==> config.mk <==
export PLATFORM = ihp-sg13g2
export DESIGN_NAME = pd_sched
export DESIGN_NICKNAME = d
export VERILOG_FILES = /design/src/rtl/pd_pkg.sv /design/src/rtl/pd_core.sv /design/src/rtl/pd_sched.sv
export SDC_FILE = /design/constraint.sdc
export NUM_CORES = 1
export LEC_CHECK = 0
export BUFFER_PORTS_ARGS = -buffer_cell sg13g2_buf_4
export CAP_MARGIN = 20
export CORE_MARGIN = 20
export CORE_UTILIZATION = 40
export CTS_BUF_LIST = sg13g2_buf_4
export CTS_CLUSTER_SIZE = 6
export DETAILED_ROUTE_END_ITERATION = 12
export HOLD_SLACK_MARGIN = 0.12
export PLACE_DENSITY = 0.6
export RECOVER_POWER = 100
export REMOVE_ABC_BUFFERS = 1
export SLEW_MARGIN = 20
export SYNTH_ARGS = -nofsm -noshare
export SYNTH_HDL_FRONTEND = slang
export SYNTH_SLANG_ARGS = --single-unit
export TNS_END_PERCENT = 100
==> constraint.sdc <==
create_clock -name clk_i -period 2.22 [get_ports clk_i]
set_input_delay 0.222 -clock clk_i [delete_from_list [all_inputs] [get_ports clk_i]]
set_output_delay 0.222 -clock clk_i [all_outputs]
set_load 0.05 [all_outputs]
==> src/rtl/pd_pkg.sv <==
// pd_pkg: shared FSM state type and default detector pattern for pd_sched.
package pd_pkg;
  typedef enum logic [1:0] {IDLE, RUN, DONE} state_t;
  localparam logic [5:0] PD_PATTERN = 6'b110110;
endpackage

==> src/rtl/pd_core.sv <==
// pd_core: serial 6-bit pattern detector with history, bit count, match pulse and saturating match counter.
module pd_core
  import pd_pkg::*;
#(
  parameter logic [5:0] PATTERN = PD_PATTERN,
  parameter int         CNT_W   = 8
) (
  input  logic             clk_i,
  input  logic             rst_i,
  input  logic             clr_i,
  input  logic             en_i,
  input  logic             bit_i,
  output logic             pd_o,
  output logic [CNT_W-1:0] cnt_o
);
  logic [4:0]       r_hist;
  logic [2:0]       r_nbits;
  logic             r_pd;
  logic [CNT_W-1:0] r_cnt;
  logic [5:0]       w_hist;
  logic             w_match;
  // only the five most recent bits are stored; the sixth is the incoming bit
  assign w_hist  = {r_hist, bit_i};
  assign w_match = en_i && w_hist == PATTERN && r_nbits >= 3'd5;
  always_ff @(posedge clk_i or negedge rst_i)
    if (!rst_i) begin
      r_hist  <= '0;
      r_nbits <= '0;
      r_pd    <= 1'b0;
      r_cnt   <= '0;
    end else if (clr_i) begin
      r_hist  <= '0;
      r_nbits <= '0;
      r_pd    <= 1'b0;
      r_cnt   <= '0;
    end else begin
      r_pd <= w_match;
      if (en_i) begin
        r_hist  <= w_hist[4:0];
        r_nbits <= r_nbits == 3'd6 ? r_nbits : r_nbits + 3'd1;
      end
      if (w_match && r_cnt != '1) r_cnt <= r_cnt + 1'b1;
    end
  assign pd_o  = r_pd;
  assign cnt_o = r_cnt;
endmodule

==> src/rtl/pd_sched.sv <==
// pd_sched: round-robin scheduler sharing one serial pattern detector among N_REQ requesters.
// Defining PD_SCHED_TIMEOUT_EN ends a burst after TMO_CYCLES consecutive cycles without valid data.
module pd_sched
  import pd_pkg::*;
#(
  parameter int         N_REQ      = 4,
  parameter logic [5:0] PATTERN    = PD_PATTERN,
  parameter int         CNT_W      = 8,
  parameter int         TMO_CYCLES = 16
) (
  input  logic                     clk_i,
  input  logic                     rst_i,
  input  logic [N_REQ-1:0]         req_i,
  input  logic [N_REQ-1:0]         data_i,
  input  logic [N_REQ-1:0]         valid_i,
  input  logic [N_REQ-1:0]         last_i,
  output logic [N_REQ-1:0]         gnt_o,
  output logic                     pd_o,
  output logic [$clog2(N_REQ)-1:0] id_o,
  output logic                     done_o,
  output logic [CNT_W-1:0]         cnt_o,
  output logic                     abort_o
);
  localparam int IW = $clog2(N_REQ);
  state_t           r_state, w_nxt;
  logic [IW-1:0]    r_ptr, r_id, w_win, w_k;
  logic [N_REQ-1:0] r_gnt;
  logic             r_abort, w_found, w_start, w_acc, w_last, w_drop, w_tmo;
  logic [CNT_W-1:0] w_cnt;
  assign w_start = r_state == IDLE && |req_i;
  assign w_acc   = r_state == RUN && valid_i[r_id];
  assign w_last  = w_acc && last_i[r_id];
  assign w_drop  = r_state == RUN && !req_i[r_id];
`ifdef PD_SCHED_TIMEOUT_EN
  localparam int TW = $clog2(TMO_CYCLES + 1);
  logic [TW-1:0] r_tmo;
  assign w_tmo = r_state == RUN && !valid_i[r_id] && r_tmo == TW'(TMO_CYCLES - 1);
  always_ff @(posedge clk_i or negedge rst_i)
    if (!rst_i) r_tmo <= '0;
    else        r_tmo <= (r_state == RUN && !valid_i[r_id]) ? r_tmo + 1'b1 : '0;
`else
  // timeout compiled out; the compare keeps TMO_CYCLES referenced and folds to 0
  assign w_tmo = TMO_CYCLES < 0;
`endif
  always_comb begin
    w_win   = r_ptr;
    w_found = 1'b0;
    w_k     = '0;
    for (int i = 0; i < N_REQ; i++) begin
      w_k = IW'((int'(r_ptr) + i) % N_REQ);
      if (!w_found && req_i[w_k]) begin
        w_win   = w_k;
        w_found = 1'b1;
      end
    end
  end
  always_ff @(posedge clk_i or negedge rst_i)
    if (!rst_i) r_state <= IDLE;
    else        r_state <= w_nxt;
  always_comb begin
    w_nxt = r_state == IDLE ? (|req_i ? RUN : IDLE) :
            r_state == RUN  ? ((w_last || w_drop || w_tmo) ? DONE : RUN) : IDLE;
  end
  always_ff @(posedge clk_i or negedge rst_i)
    if (!rst_i) begin
      r_ptr   <= '0;
      r_id    <= '0;
      r_gnt   <= '0;
      r_abort <= 1'b0;
    end else begin
      if (w_start) begin
        r_id  <= w_win;
        r_gnt <= N_REQ'(1) << w_win;
      end
      if (r_state == RUN && w_nxt == DONE) begin
        r_gnt   <= '0;
        r_abort <= !w_last;
      end
      if (r_state == DONE) r_ptr <= int'(r_id) == N_REQ - 1 ? '0 : r_id + 1'b1;
    end
  always_comb begin
    done_o  = r_state == DONE;
    abort_o = done_o && r_abort;
    cnt_o   = done_o ? w_cnt : '0;
  end
  assign gnt_o = r_gnt;
  assign id_o  = r_id;
  pd_core #(.PATTERN(PATTERN), .CNT_W(CNT_W)) u_core (
    .clk_i (clk_i),
    .rst_i (rst_i),
    .clr_i (r_state == IDLE),
    .en_i  (w_acc),
    .bit_i (data_i[r_id]),
    .pd_o  (pd_o),
    .cnt_o (w_cnt)
  );
endmodule

==> ihp-sg13g2_excerpts/config.mk <==
# From ihp-sg13g2/config.mk (excerpt)
# The design's config.mk overrides what is set with ?=.
export DONT_USE_CELLS += \
sg13g2_lgcp_1 \
sg13g2_sighold \
sg13g2_slgcp_1 \
sg13g2_dfrbp_2
export MIN_ROUTING_LAYER    ?= Metal2
export MAX_ROUTING_LAYER    ?= Metal5
==> ihp-sg13g2_excerpts/tech.lef <==
# From ihp-sg13g2/lef/sg13g2_tech.lef (excerpt)
LAYER Metal1
  TYPE ROUTING ;
  DIRECTION HORIZONTAL ;
  PITCH 0.42 ;
  WIDTH 0.16 ;
END Metal1
LAYER Metal2
  TYPE ROUTING ;
  DIRECTION VERTICAL ;
  PITCH 0.48 ;
  WIDTH 0.20 ;
END Metal2
LAYER Metal3
  TYPE ROUTING ;
  DIRECTION HORIZONTAL ;
  PITCH 0.42 ;
  WIDTH 0.20 ;
END Metal3
LAYER Metal4
  TYPE ROUTING ;
  DIRECTION VERTICAL ;
  PITCH 0.48 ;
  WIDTH 0.20 ;
END Metal4
LAYER Metal5
  TYPE ROUTING ;
  DIRECTION HORIZONTAL ;
  PITCH 0.42 ;
  WIDTH 0.20 ;
END Metal5
# From ihp-sg13g2/lef/sg13g2_stdcell.lef (excerpt)
SITE CoreSite
  CLASS CORE ;
  SIZE 0.48 BY 3.78 ;
END CoreSite
==> ihp-sg13g2_excerpts/setRC.tcl <==
# From ihp-sg13g2/setRC.tcl (excerpt)
# kohm/um and pF/um, for estimates until the routed wires are extracted.
set_layer_rc -layer Metal2 -resistance 2.53519E-03 -capacitance 1.69121E-04
set_layer_rc -layer Metal3 -resistance 1.54329E-03 -capacitance 1.82832E-04
set_layer_rc -layer Metal4 -resistance 6.31424E-04 -capacitance 1.66454E-04
set_layer_rc -layer Metal5 -resistance 6.84051E-04 -capacitance 8.57431E-05
set_wire_rc -signal -resistance 2.07259E-03 -capacitance 1.73072E-04
set_wire_rc -clock -resistance 2.48603E-03 -capacitance 1.44812E-04
==> ihp-sg13g2_excerpts/cells.lib <==
/* Excerpt of the cell library that the flow read, with its values unchanged. It holds, for a
   selection of cell families, the type with the most total area after synthesis (run 1). It also
   covers part of the worst setup path after synthesis (run 1). Delay tables are given for some arcs
   of that path, cut to the rows and columns near its slews and loads. Where several tables fit an
   arc's edges, the slowest sets its delay; tables that set no delay on this path are left out. The
   other tables are samples, cut to their first index points. Everything else is left out. */
/* ihp-sg13g2/lib/sg13g2_stdcell_typ_1p20V_25C.lib */
library (sg13g2_stdcell_typ_1p20V_25C) {
  delay_model : table_lookup;
  capacitive_load_unit (1,pf);
  leakage_power_unit : "1pW";
  time_unit : "1ns";
  voltage_unit : "1V";
  nom_temperature : 25;
  nom_voltage : 1.2;
  operating_conditions (sg13g2_stdcell_typ_1p20V_25C) {
    process : 1;
    temperature : 25;
    voltage : 1.2;
  }
  power_lut_template (POWER_7x7ds1) {
    variable_1 : input_transition_time;
    variable_2 : total_output_net_capacitance;
  }
  lu_table_template (TIMING_DELAY_7x7ds1) {
    variable_1 : input_net_transition;
    variable_2 : total_output_net_capacitance;
  }
  power_lut_template (passive_POWER_7x1ds1) {
    variable_1 : input_transition_time;
  }
  cell (sg13g2_a21oi_1) {
    area : 9.072;
    cell_leakage_power : 114.477;
    pin (Y) {
      direction : "output";
      function : "!((A1*A2)+B1)";
      max_capacitance : 0.3;
    }
    pin (A1) {
      direction : "input";
      capacitance : 0.00301392;
    }
    pin (A2) {
      direction : "input";
      capacitance : 0.00304949;
    }
    pin (B1) {
      direction : "input";
      capacitance : 0.00287829;
    }
  }
  cell (sg13g2_a221oi_1) {
    area : 14.5152;
    pin (Y) {
      direction : "output";
      function : "!((A1*A2)+(B1*B2)+C1)";
      max_capacitance : 0.3;
      timing () {
        related_pin : "A2";
        timing_sense : negative_unate;
        timing_type : combinational;
        when : "(A1 * B1 * !B2 * !C1)";
        cell_rise (TIMING_DELAY_7x7ds1) {
          index_1 ("0.0186, 0.0966, 0.174");
          index_2 ("0.001, 0.0234, 0.039");
          values ( \
            "0.118621, 0.318279, 0.455509", \
            "0.148888, 0.349803, 0.48724", \
            "0.16945, 0.373222, 0.510878" \
          );
        }
      }
    }
    pin (A1) {
      direction : "input";
      capacitance : 0.00296655;
    }
    pin (A2) {
      direction : "input";
      capacitance : 0.00300247;
    }
    pin (B1) {
      direction : "input";
      capacitance : 0.00292453;
    }
    pin (B2) {
      direction : "input";
      capacitance : 0.00302059;
    }
    pin (C1) {
      direction : "input";
      capacitance : 0.0028559;
    }
  }
  cell (sg13g2_buf_8) {
    area : 23.5872;
    pin (X) {
      direction : "output";
      function : "A";
      max_capacitance : 2.4;
      timing () {
        related_pin : "A";
        timing_sense : positive_unate;
        timing_type : combinational;
        cell_rise (TIMING_DELAY_7x7ds1) {
          index_1 ("0.174, 0.3294");
          index_2 ("0.001, 0.1872, 0.312");
          values ( \
            "0.118276, 0.194256, 0.23788", \
            "0.153844, 0.234287, 0.277558" \
          );
        }
      }
    }
    pin (A) {
      direction : "input";
      capacitance : 0.00856578;
    }
  }
  cell (sg13g2_dfrbpq_1) {
    area : 48.9888;
    cell_leakage_power : 510.516;
    pin (Q) {
      direction : "output";
      function : "IQ";
      max_capacitance : 0.3;
    }
    pin (CLK) {
      direction : "input";
      capacitance : 0.00276968;
      internal_power () {
        rise_power (passive_POWER_7x1ds1) {
          index_1 ("0.0186, 0.0966");
          values ( \
            "0.0110468, 0.0106605" \
          );
        }
      }
    }
    pin (D) {
      direction : "input";
      capacitance : 0.00141962;
    }
    pin (RESET_B) {
      direction : "input";
      capacitance : 0.00508666;
    }
    ff (IQ,IQN) {
      clear : "RESET_B'";
      clocked_on : "CLK";
      next_state : "D";
    }
  }
  cell (sg13g2_mux2_1) {
    area : 18.144;
    pin (X) {
      direction : "output";
      function : "(!S*A0)+(S*A1)";
      max_capacitance : 0.3;
      timing () {
        related_pin : "S";
        timing_sense : positive_unate;
        timing_type : combinational;
        when : "(!A0 * A1)";
        cell_rise (TIMING_DELAY_7x7ds1) {
          index_1 ("0.0186, 0.0966");
          index_2 ("0.001, 0.0234");
          values ( \
            "0.0808728, 0.150152", \
            "0.113414, 0.183284" \
          );
        }
      }
    }
    pin (A0) {
      direction : "input";
      capacitance : 0.00278055;
    }
    pin (A1) {
      direction : "input";
      capacitance : 0.00288461;
    }
    pin (S) {
      direction : "input";
      capacitance : 0.00505031;
    }
  }
  cell (sg13g2_nand2_1) {
    area : 7.2576;
    cell_leakage_power : 81.2456;
    pin (Y) {
      direction : "output";
      function : "!(A*B)";
      max_capacitance : 0.3;
    }
    pin (A) {
      direction : "input";
      capacitance : 0.00288593;
    }
    pin (B) {
      direction : "input";
      capacitance : 0.00297812;
    }
  }
  cell (sg13g2_nand3_1) {
    area : 9.072;
    pin (Y) {
      direction : "output";
      function : "!(A*B*C)";
      max_capacitance : 0.3;
      timing () {
        related_pin : "C";
        timing_sense : negative_unate;
        timing_type : combinational;
        cell_fall (TIMING_DELAY_7x7ds1) {
          index_1 ("0.0186, 0.0966");
          index_2 ("0.001, 0.0234");
          values ( \
            "0.0571511, 0.192513", \
            "0.0828929, 0.223763" \
          );
        }
      }
    }
    pin (A) {
      direction : "input";
      capacitance : 0.00287977;
    }
    pin (B) {
      direction : "input";
      capacitance : 0.00300949;
    }
    pin (C) {
      direction : "input";
      capacitance : 0.00297917;
    }
  }
  cell (sg13g2_o21ai_1) {
    area : 9.072;
    cell_leakage_power : 126.64;
    pin (Y) {
      direction : "output";
      function : "!((A1+A2)*B1)";
      max_capacitance : 0.3;
      internal_power () {
        related_pin : "B1";
        rise_power (POWER_7x7ds1) {
          index_1 ("0.0186, 0.0966, 0.174");
          index_2 ("0.001, 0.0234");
          values ( \
            "0.00172614, 0.00224959", \
            "0.00156982, 0.00200902", \
            "0.00172095, 0.00186158" \
          );
        }
      }
    }
    pin (A1) {
      direction : "input";
      capacitance : 0.00337155;
    }
    pin (A2) {
      direction : "input";
      capacitance : 0.0033406;
    }
    pin (B1) {
      direction : "input";
      capacitance : 0.00320963;
    }
  }
}
Use of the excerpt's cells after synthesis (run 1).
Cells by type: dfrbpq_1 (count 28, total area 1371.7 µm²); o21ai_1 (count 21, total area 190.5 µm²); nand2_1 (count 21, total area 152.4 µm²); a21oi_1 (count 15, total area 136.1 µm²); mux2_1 (count 6, total area 108.9 µm²); nand3_1 (count 8, total area 72.6 µm²); a221oi_1 (count 4, total area 58.1 µm²); buf_8 (count 2, total area 47.2 µm²); other types (23) (count 81, total area 850.9 µm²); total (count 186, total area 2988.3 µm²).

Slew, load and delay along the worst setup path after synthesis (run 1). OpenSTA, ideal clock, no wires.

Path type: register to register. Clock arrival at the launching flip-flop: 0.0000 ns.

Arcs: dfrbpq_1 (pins CLK->Q, transitions rise->rise, input slew 0.0000 ns, fanout 2, load capacitance 0.0587 pF, arc delay 0.3107 ns); buf_8 (pins A->X, transitions rise->rise, input slew 0.2446 ns, fanout 8, load capacitance 0.0385 pF, arc delay 0.1501 ns); mux2_1 (pins S->X, transitions rise->rise, input slew 0.0423 ns, fanout 1, load capacitance 0.0031 pF, arc delay 0.0973 ns); nand3_1 (pins C->Y, transitions rise->fall, input slew 0.0314 ns, fanout 6, load capacitance 0.0172 pF, arc delay 0.1600 ns); a221oi_1 (pins A2->Y, transitions fall->rise, input slew 0.1650 ns, fanout 3, load capacitance 0.0075 pF, arc delay 0.2262 ns); nand3_1 (pins B->Y, transitions rise->fall, input slew 0.1669 ns, fanout 1, load capacitance 0.0030 pF, arc delay 0.1085 ns); a221oi_1 (pins A2->Y, transitions fall->rise, input slew 0.0676 ns, fanout 1, load capacitance 0.0014 pF, arc delay 0.1413 ns).

Arrival time: 1.1941 ns. Data required time: 2.0806 ns. Slack: 0.8865 ns.

==> results of run 1 <==
-- synth_stat cells, types with 4 or more instances --
library cell / count
sg13g2_dfrbpq_1: 28
sg13g2_nand2_1: 21
sg13g2_o21ai_1: 21
sg13g2_a21oi_1: 15
sg13g2_and2_1: 12
sg13g2_inv_1: 11
sg13g2_nand2b_1: 8
sg13g2_nand3_1: 8
sg13g2_nor2_1: 7
sg13g2_nor2b_1: 7
sg13g2_a21o_1: 6
sg13g2_mux2_1: 6
sg13g2_a221oi_1: 4
sg13g2_buf_1: 4
-- power groups by stage --
stage / Clock (mW) / Sequential (mW) / Combinational, mW
after detailed placement: 0 / 0.917 / 0.642
final: 0.190 / 0.904 / 0.599
after floorplan: 0 / 1.00 / 0.327
after global placement: 0 / 0.914 / 0.636
after global routing: 0.211 / 0.914 / 0.659
after CTS: 0.197 / 0.906 / 0.646
-- worst max path at each step --
stage / end / depth (start not counted)
2_1_floorplan: abort_o / 2
3_3_place_gp: u_core.cnt_o[3]$_DFFE_PN0P_ / 6
3_5_place_dp: u_core.cnt_o[6]$_DFFE_PN0P_ / 6
4_1_cts: u_core.cnt_o[6]$_DFFE_PN0P_ / 6
5_1_grt: u_core.cnt_o[6]$_DFFE_PN0P_ / 6
6_report: u_core.cnt_o[6]$_DFFE_PN0P_ / 6
-- state kept, by name, indices dropped and copies added, names as in the netlist --
register        flops
gnt_o               4
id_o                2
r_abort             1
r_ptr               2
r_state             2
u_core.cnt_o        8
u_core.pd_o         1
u_core.r_hist       5
u_core.r_nbits      3
-- critical path, stage by stage, from the launching register on --
cell and delay [ns]:
sg13g2_dfrbpq_1 0.21, sg13g2_buf_1 0.16, sg13g2_nor2b_2 0.19, sg13g2_nand3_1 0.23, sg13g2_a221oi_1 0.31, sg13g2_nand3_1 0.13, sg13g2_a221oi_1 0.16
-- logic make-up after synthesis --
group / count (synthesis)
XOR/XNOR: 2
AO/OA/AOI/OAI: 47
buffers and inverters: 19
flip-flops: 28
multiplexers: 8
AND/OR/NAND/NOR: 82
-- layout make-up --
type,count,area share (%)
Timing Repair Buffer,46,13.3
Clock buffer,5,2.15
Multi-Input combinational cell,139,42.2
Inverter,11,1.77
Sequential cell,28,40.6
-- layer usage --
| layer | track usage [%] | vias to the layer above |
|---|---|---|
| Metal5 | 0 | - |
| Metal4 | 0.0897 | 2 |
| Metal3 | 8.33 | 47 |
| Metal2 | 13.7 | 648 |
| Metal1 | - | 763 |
==> impl_metrics.ini, run 1 <==
[detailed_routing]
metal2Wirelength_um = 3250
post_drt_wl_per_cell_um = 26.8
first_iter_violations = 68
drtPass1Iterations = 4
top_layer_reached_by_signal_wires = Metal5
dr_total_vias = 1460
postRouteAntennaNets = 0
routed_wl_um = 6130
routed_via_density = 6.38
post-route-drc-count = 0
detailroute.wirelength.metal4_um = 245
metal3RoutedLength_um = 2630

[synth]
netlist_top_cells_area = sg13g2_dfrbpq_1 (46%), sg13g2_o21ai_1 (6.4%), sg13g2_nand2_1 (5.1%), sg13g2_a21oi_1 (4.6%), sg13g2_and2_1 (3.6%)
synth-seq-area-share_pct = 45.9
synthMuxAreaShare_pct = 6.19
synth_simple_gate_area_share_pct = 24.8
post_synthesis_cell_area_sq_um = 2990
ys_ff_latch = 28
avgSynthCellArea_sq_um = 16.1
ys_warn_count = 1
synth_flop_cell = sg13g2_dfrbpq_1
synthDominantCellAreaShare_pct = 45.9
synth_comb_area_leader = simple AND/OR/NAND/NOR gates
synth_area_leader_cell = sg13g2_dfrbpq_1
synth_cell_type_count = 31
synth_compound_gate_area_share_pct = 15.8
synth-xor-area-share_pct = 0.971
synthesis.instances = 186

[layout]
nets = 249
commonest_non_fill_non_tap_cell_in_the_layout = sg13g2_buf_1
register_area_sq_um = 1370
nFillCells = 442
post_route_cells_drive_above_1_share_pct = 9.61
post-route-cell-area_sq_um = 3380
areaGrowthSynthToFinish_pct = 13.1
multiInputGateArea_sq_um = 1430
layout_common_cells = sg13g2_buf_1 (30), sg13g2_dfrbpq_1 (28), sg13g2_nand2_1 (21), sg13g2_o21ai_1 (21), sg13g2_buf_4 (21)
insertedDiodeCount = 0
post-route-util_pct = 47.3
layoutNonFillerInstCount = 229

[power_and_ir_drop]
total_switching_power_uw = 540
internal_power_mw = 1.15
pwr-share-clk_pct = 11.2
max-vdd-ir-drop_v = 0.00370
powerDensity_nw_per_um2 = 501
share_of_total_power_consumed_by_net_switching_pct = 31.9
power.share.sequential_pct = 53.4
combinationalPowerShare_pct = 35.4
static_leakage_nw = 249
power.total_mw = 1.69

[min_path]
hold_path_end = r_abort$_DFFE_PN0P_
hold_path.startpoint = r_abort$_DFFE_PN0P_
worst_hold_path.num_cells = 2
hp-class = flip-flop to flip-flop

[worst_setup_path]
worst_r2r_endpoint = u_core.cnt_o[6]$_DFFE_PN0P_
end_kind = flip-flop
r2r_slack_ns = 0.68
critical_path.reg2reg.startpoint = r_state[0]$_DFF_PN0_
timing.reg2reg.worst_path_depth = 6
path_max_fanout = 7
worst-setup-path-type = flip-flop to flip-flop
worst_setup_path_startpoint = r_state[0]$_DFF_PN0_
cp_data_arrival_time_ns = 1.60
startpoint_type = flip-flop
worstPathRequired_ns = 2.28

[clock_tree]
post_cts.repair.setup_buffers = 0
tritoncts = built
clock_sinks = 28
htree_num_levels = 2
cts.path.max_buffers = 2
postCtsHoldBufs = 0
cts_inserted_buffers = 5
insertion_delay_ns = 0.20
clkSlewWorstSetupHoldPaths_ns = 0.05
clk_root_buffer_cell = sg13g2_buf_4
cts_resized = 0

[floorplan]
fp.dieH_um = 126
well_tap_count = 0
design.die.area_sq_um = 16000
die_w_um = 126
initial_utilization_pct = 41.8
placement_rows = 22
design.core.area_sq_um = 7150
boundaryPins = 35

[sta]
max_slew.worst_pin.slew_ns = 0.538
worst_slack_ns = 0.678
worst_clock_skew_ns = 0.00583
max_freq_mhz = 648
final-hold-violation-count = 0
rsz0062_at_grt = no
maxSlewHeadroom_pct = 78.5
worst_case_hold_slack_ns = 0.295
setup_viol = 0
timing.final.crit_share_pct = 69.5
drv_fanout = 0
min_period_ns = 1.54
timing_max_transition_violations_final = 0
setup_tns_ns = 0

[global_route]
track_usage_pct = 5.36
grt_start_max_net_pins = 9
grt_overflow_total = 0
grt_first_pass_wirelength_um = 9400
vias_in_the_first_global_route = 1452
grt_antenna_before_repair = 0

[status]
status = finished clean

[placed_design]
dpl_cell_area_sq_um = 3440
port_buffers = 34
place.detailed.hpwl_um = 4900
placed_cells_incl_taps = 224
placement.setup.worst_slack_ns = 0.683
finalWeightedCongestion = 0.510

[flow_run]
drv.max_cap_violation_count = 0
Note: power is estimated with default switching activity, not from simulation.
==> run 2, diff against run 1 <==
PLACE_DENSITY = 0.63   (was 0.6)
clock period = 1.24 ns   (was 2.22 ns; I/O delays follow)
==> impl_metrics.ini, run 2 (same netlist as run 1, synthesis figures left out) <==
[status]
status = finished clean

[placed_design]
place.detailed.hpwl_um = 4810
placed_cells_incl_taps = 236
port_buffers = 34
dpl_cell_area_sq_um = 3530
finalWeightedCongestion = 0.569

[sta]
timing.final.crit_share_pct = 94.4
max_slew.worst_pin.slew_ns = 0.313
worst_clock_skew_ns = 0.00434
drv_fanout = 0
max_freq_mhz = 854
final-hold-violation-count = 0
maxSlewHeadroom_pct = 87.5
min_period_ns = 1.17
timing_max_transition_violations_final = 0
setup_viol = 0
setup_tns_ns = 0

[detailed_routing]
post-route-drc-count = 0
postRouteAntennaNets = 0
dr_total_vias = 1544
drtPass1Iterations = 4
first_iter_violations = 42
routed_via_density = 6.33
post_drt_wl_per_cell_um = 24.6
routed_wl_um = 6000

[layout]
post_route_cells_drive_above_1_share_pct = 15.6
layoutNonFillerInstCount = 244
insertedDiodeCount = 0
areaGrowthSynthToFinish_pct = 18.4
post-route-cell-area_sq_um = 3540
layout_common_cells = sg13g2_buf_1 (33), sg13g2_dfrbpq_1 (27), sg13g2_buf_4 (22)
commonest_non_fill_non_tap_cell_in_the_layout = sg13g2_buf_1
nets = 264
largest_register_ff_count = 8

[worst_setup_path]
path_max_fanout = 6
worstPathRequired_ns = 1.31
startpoint_type = flip-flop
cp_data_arrival_time_ns = 1.24
worst-setup-path-type = flip-flop to flip-flop
end_kind = flip-flop

[floorplan]
design.core.area_sq_um = 7150
die_w_um = 126
initial_utilization_pct = 41.8
design.die.area_sq_um = 16000
fp.dieH_um = 126
well_tap_count = 0
boundaryPins = 35
placement_rows = 22

[min_path]
hp-class = primary input to asynchronous set/reset pin

[global_route]
grt_first_pass_wirelength_um = 9400
grt_overflow_total = 0
grt_antenna_before_repair = 0
vias_in_the_first_global_route = 1532
track_usage_pct = 5.24
grt_start_max_net_pins = 9

[power_and_ir_drop]
powerDensity_nw_per_um2 = 883
max-vdd-ir-drop_v = 0.00543
static_leakage_nw = 240

[clock_tree]
clkSlewWorstSetupHoldPaths_ns = 0.05
tritoncts = built
cts_inserted_buffers = 5
clock_sinks = 28
insertion_delay_ns = 0.20
cts.path.max_buffers = 2
clk_root_buffer_cell = sg13g2_buf_4
htree_num_levels = 2

[flow_run]
drv.max_cap_violation_count = 0
## run 2: power by group
group,total [mW],switching (mW),internal [mW]
Combinational,1.16,0.694,0.467
Sequential,1.63,0.113,1.52
Clock,0.332,0.183,0.149
Total,3.12,0.989,2.13
## run 2: final timing paths
check / endpoint / startpoint / slack (ns) / cells after the start
setup / recovery: u_core.r_nbits[2]$_DFFE_PN0P_ / id_o[1]$_DFFE_PN0P_ / 0.07 / 7
hold / removal: id_o[0]$_DFFE_PN0P_ / rst_i / 0.24 / 1
setup reg to reg: u_core.r_nbits[2]$_DFFE_PN0P_ / id_o[1]$_DFFE_PN0P_ / 0.07 / 7
hold reg to reg: gnt_o[2]$_DFFE_PN0P_ / gnt_o[2]$_DFFE_PN0P_ / 0.30 / 2
max in group asynchronous: u_core.r_nbits[0]$_DFFE_PN0P_ / rst_i / 0.70 / 2
min in group clk_i: gnt_o[1]$_DFFE_PN0P_ / req_i[0] / 0.29 / 4
## run 2: worst max-delay path, cell delays in order, from the launching register on
cell             delay, ns
sg13g2_dfrbpq_2       0.22
sg13g2_mux2_1         0.14
sg13g2_nand3_1        0.10
sg13g2_buf_2          0.11
sg13g2_buf_1          0.09
sg13g2_a21o_1         0.16
sg13g2_or3_1          0.14
sg13g2_a21oi_1        0.08
## run 2: layout make-up
class | instances | area [sq um]
Fill cell | 438 | 3610
Multi-Input combinational cell | 139 | 1450
Sequential cell | 28 | 1370
Timing Repair Buffer | 61 | 586
Clock buffer | 5 | 72.6
Inverter | 11 | 59.9
## run 2: layer usage
| layer | up-vias | global-route usage [%] | wire length (um) | part of all wire, % |
|---|---|---|---|---|
| Metal1 | 788 | - | - | - |
| Metal2 | 703 | 12.7 | 2970 | 49 |
| Metal3 | 53 | 8.44 | 2760 | 46 |
| Metal4 | 0 | 0.389 | 277 | 4.6 |
| Metal5 | - | 0 | 0 | 0 |
## run 2: through the flow
stage	hold slack [ns]	total power [mW]	utilization [%]	setup WS (ns)
after floorplan	0.221	2.38	-	-0.115
after global placement	0.278	2.80	49.4	0.0809
after detailed placement	0.291	2.84	49.4	0.0239
after CTS	0.132	3.17	50.4	0.00836
after global routing	0.243	3.28	49.5	-0.000455
final	0.242	3.12	49.5	0.0689
## run 2: repair_timing
item	4_1_cts	5_1_grt
pin swaps	1	2
setup buffers	0	3
gates resized for setup	1	4
hold buffers	0	0
endpoints found under the setup margin	8	17
==> run 3, diff against run 2 <==
MAX_ROUTING_LAYER = Metal4   (was default)
==> impl_metrics.ini, run 3 (same netlist as run 1, synthesis figures left out) <==
[status]
status = finished clean

[layout]
post-route-cell-area_sq_um = 3540
largest_register_ff_count = 8
nets = 264
register_area_sq_um = 1370
nFillCells = 438
multiInputGateArea_sq_um = 1450
layoutNonFillerInstCount = 244
insertedDiodeCount = 0
areaGrowthSynthToFinish_pct = 18.4
commonest_non_fill_non_tap_cell_in_the_layout = sg13g2_buf_1
layout_common_cells = sg13g2_buf_1 (33), sg13g2_dfrbpq_1 (27), sg13g2_buf_4 (22)
post_route_cells_drive_above_1_share_pct = 15.6

[power_and_ir_drop]
static_leakage_nw = 240
powerDensity_nw_per_um2 = 881
power.total_mw = 3.12
max-vdd-ir-drop_v = 0.00540

[global_route]
grt_antenna_before_repair = 0
vias_in_the_first_global_route = 1552
gr-usage-metal2_pct = 12.6
grt_first_pass_wirelength_um = 9420
grt_overflow_total = 0
grt.metal3_usage_pct = 8.49
globalRoute.busiestLayer = Metal2
metal4_usage_pct = 0.389
grt_start_max_net_pins = 9
track_usage_pct = 7.31

[sta]
worst_case_hold_slack_ns = 0.240
timing.final.crit_share_pct = 94.1
max_slew.worst_pin.slew_ns = 0.290
final-hold-violation-count = 0
min_period_ns = 1.17
drv_fanout = 0
timing_max_transition_violations_final = 0
maxSlewHeadroom_pct = 88.4
setup_viol = 0
worst_clock_skew_ns = 0.00694
max_freq_mhz = 857

[detailed_routing]
metal3RoutedLength_um = 2770
post-route-drc-count = 0
drtPass1Iterations = 4
post_drt_wl_per_cell_um = 24.6
routed_wl_um = 6000
postRouteAntennaNets = 0
routed_via_density = 6.32
metal2Wirelength_um = 3020
dr_total_vias = 1542
detailroute.wirelength.metal4_um = 205
first_iter_violations = 73

[floorplan]
fp.dieH_um = 126
die_w_um = 126
placement_rows = 22
design.die.area_sq_um = 16000
boundaryPins = 35
initial_utilization_pct = 41.8
well_tap_count = 0
design.core.area_sq_um = 7150

[worst_setup_path]
path_max_fanout = 6
cp_data_arrival_time_ns = 1.24
end_kind = flip-flop
worstPathRequired_ns = 1.31
startpoint_type = flip-flop
worst-setup-path-type = flip-flop to flip-flop

[flow_run]
drv.max_cap_violation_count = 0

[placed_design]
port_buffers = 34
finalWeightedCongestion = 0.713
place.detailed.hpwl_um = 4810
placed_cells_incl_taps = 236
dpl_cell_area_sq_um = 3530

[clock_tree]
tritoncts = built
insertion_delay_ns = 0.20
clock_sinks = 28
clk_root_buffer_cell = sg13g2_buf_4
clkSlewWorstSetupHoldPaths_ns = 0.05
cts_inserted_buffers = 5
cts.path.max_buffers = 2
htree_num_levels = 2

[min_path]
hp-class = primary input to asynchronous set/reset pin
## run 3: path summary, 6_finish.rpt
check / start / endpoint / slack, ns / cells past startpoint
setup / recovery: id_o[1]$_DFFE_PN0P_ / u_core.r_nbits[2]$_DFFE_PN0P_ / 0.07 / 7
hold / removal: rst_i / id_o[0]$_DFFE_PN0P_ / 0.24 / 1
setup reg to reg: id_o[1]$_DFFE_PN0P_ / u_core.r_nbits[2]$_DFFE_PN0P_ / 0.07 / 7
hold reg to reg: gnt_o[2]$_DFFE_PN0P_ / gnt_o[2]$_DFFE_PN0P_ / 0.30 / 2
max in group asynchronous: rst_i / u_core.r_hist[0]$_DFFE_PN0P_ / 0.71 / 2
min in group clk_i: req_i[0] / gnt_o[1]$_DFFE_PN0P_ / 0.28 / 4
## run 3: per-layer routing
metal	part of all wire, %	vias up
Metal5	0	-
Metal4	3.4	0
Metal3	46	37
Metal2	50	714
Metal1	-	791
## run 3: power by group
group          total [mW]  internal [mW]  switching (mW)
sequential           1.63           1.52           0.113
clock               0.331          0.149           0.182
combinational        1.16          0.467           0.690
total                3.12           2.13           0.984
## run 3: area by class of cell
| type | count | share of cell area, % |
|---|---|---|
| Sequential cell | 28 | 38.8 |
| Inverter | 11 | 1.69 |
| Multi-Input combinational cell | 139 | 40.9 |
| Timing Repair Buffer | 61 | 16.6 |
| Clock buffer | 5 | 2.05 |
## run 3: through the flow
stage / setup TNS (ns) / util, % / setup slack [ns]
finish: 0 / 49.5 / 0.0731
global route: -0.00188 / 49.5 / -0.00188
global placement: 0 / 49.4 / 0.0809
floorplan: -1.43 / - / -0.115
CTS: 0 / 50.4 / 0.00836
detailed placement: 0 / 49.4 / 0.0239
## run 3: worst max-delay path, stage by stage (launching register included)
cell and delay, ns:
sg13g2_dfrbpq_2 0.22, sg13g2_mux2_1 0.14, sg13g2_nand3_1 0.10, sg13g2_buf_2 0.11, sg13g2_buf_1 0.09, sg13g2_a21o_1 0.16, sg13g2_or3_1 0.14, sg13g2_a21oi_1 0.08
## run 3: repair_timing
action | 4_1_cts | 5_1_grt
endpoints found under the hold margin | 0 | 0
hold buffers | 0 | 0
gates resized for setup | 1 | 4
setup buffers | 0 | 3
endpoints found under the setup margin | 8 | 17
cloned | 0 | 0
pin swaps | 1 | 1
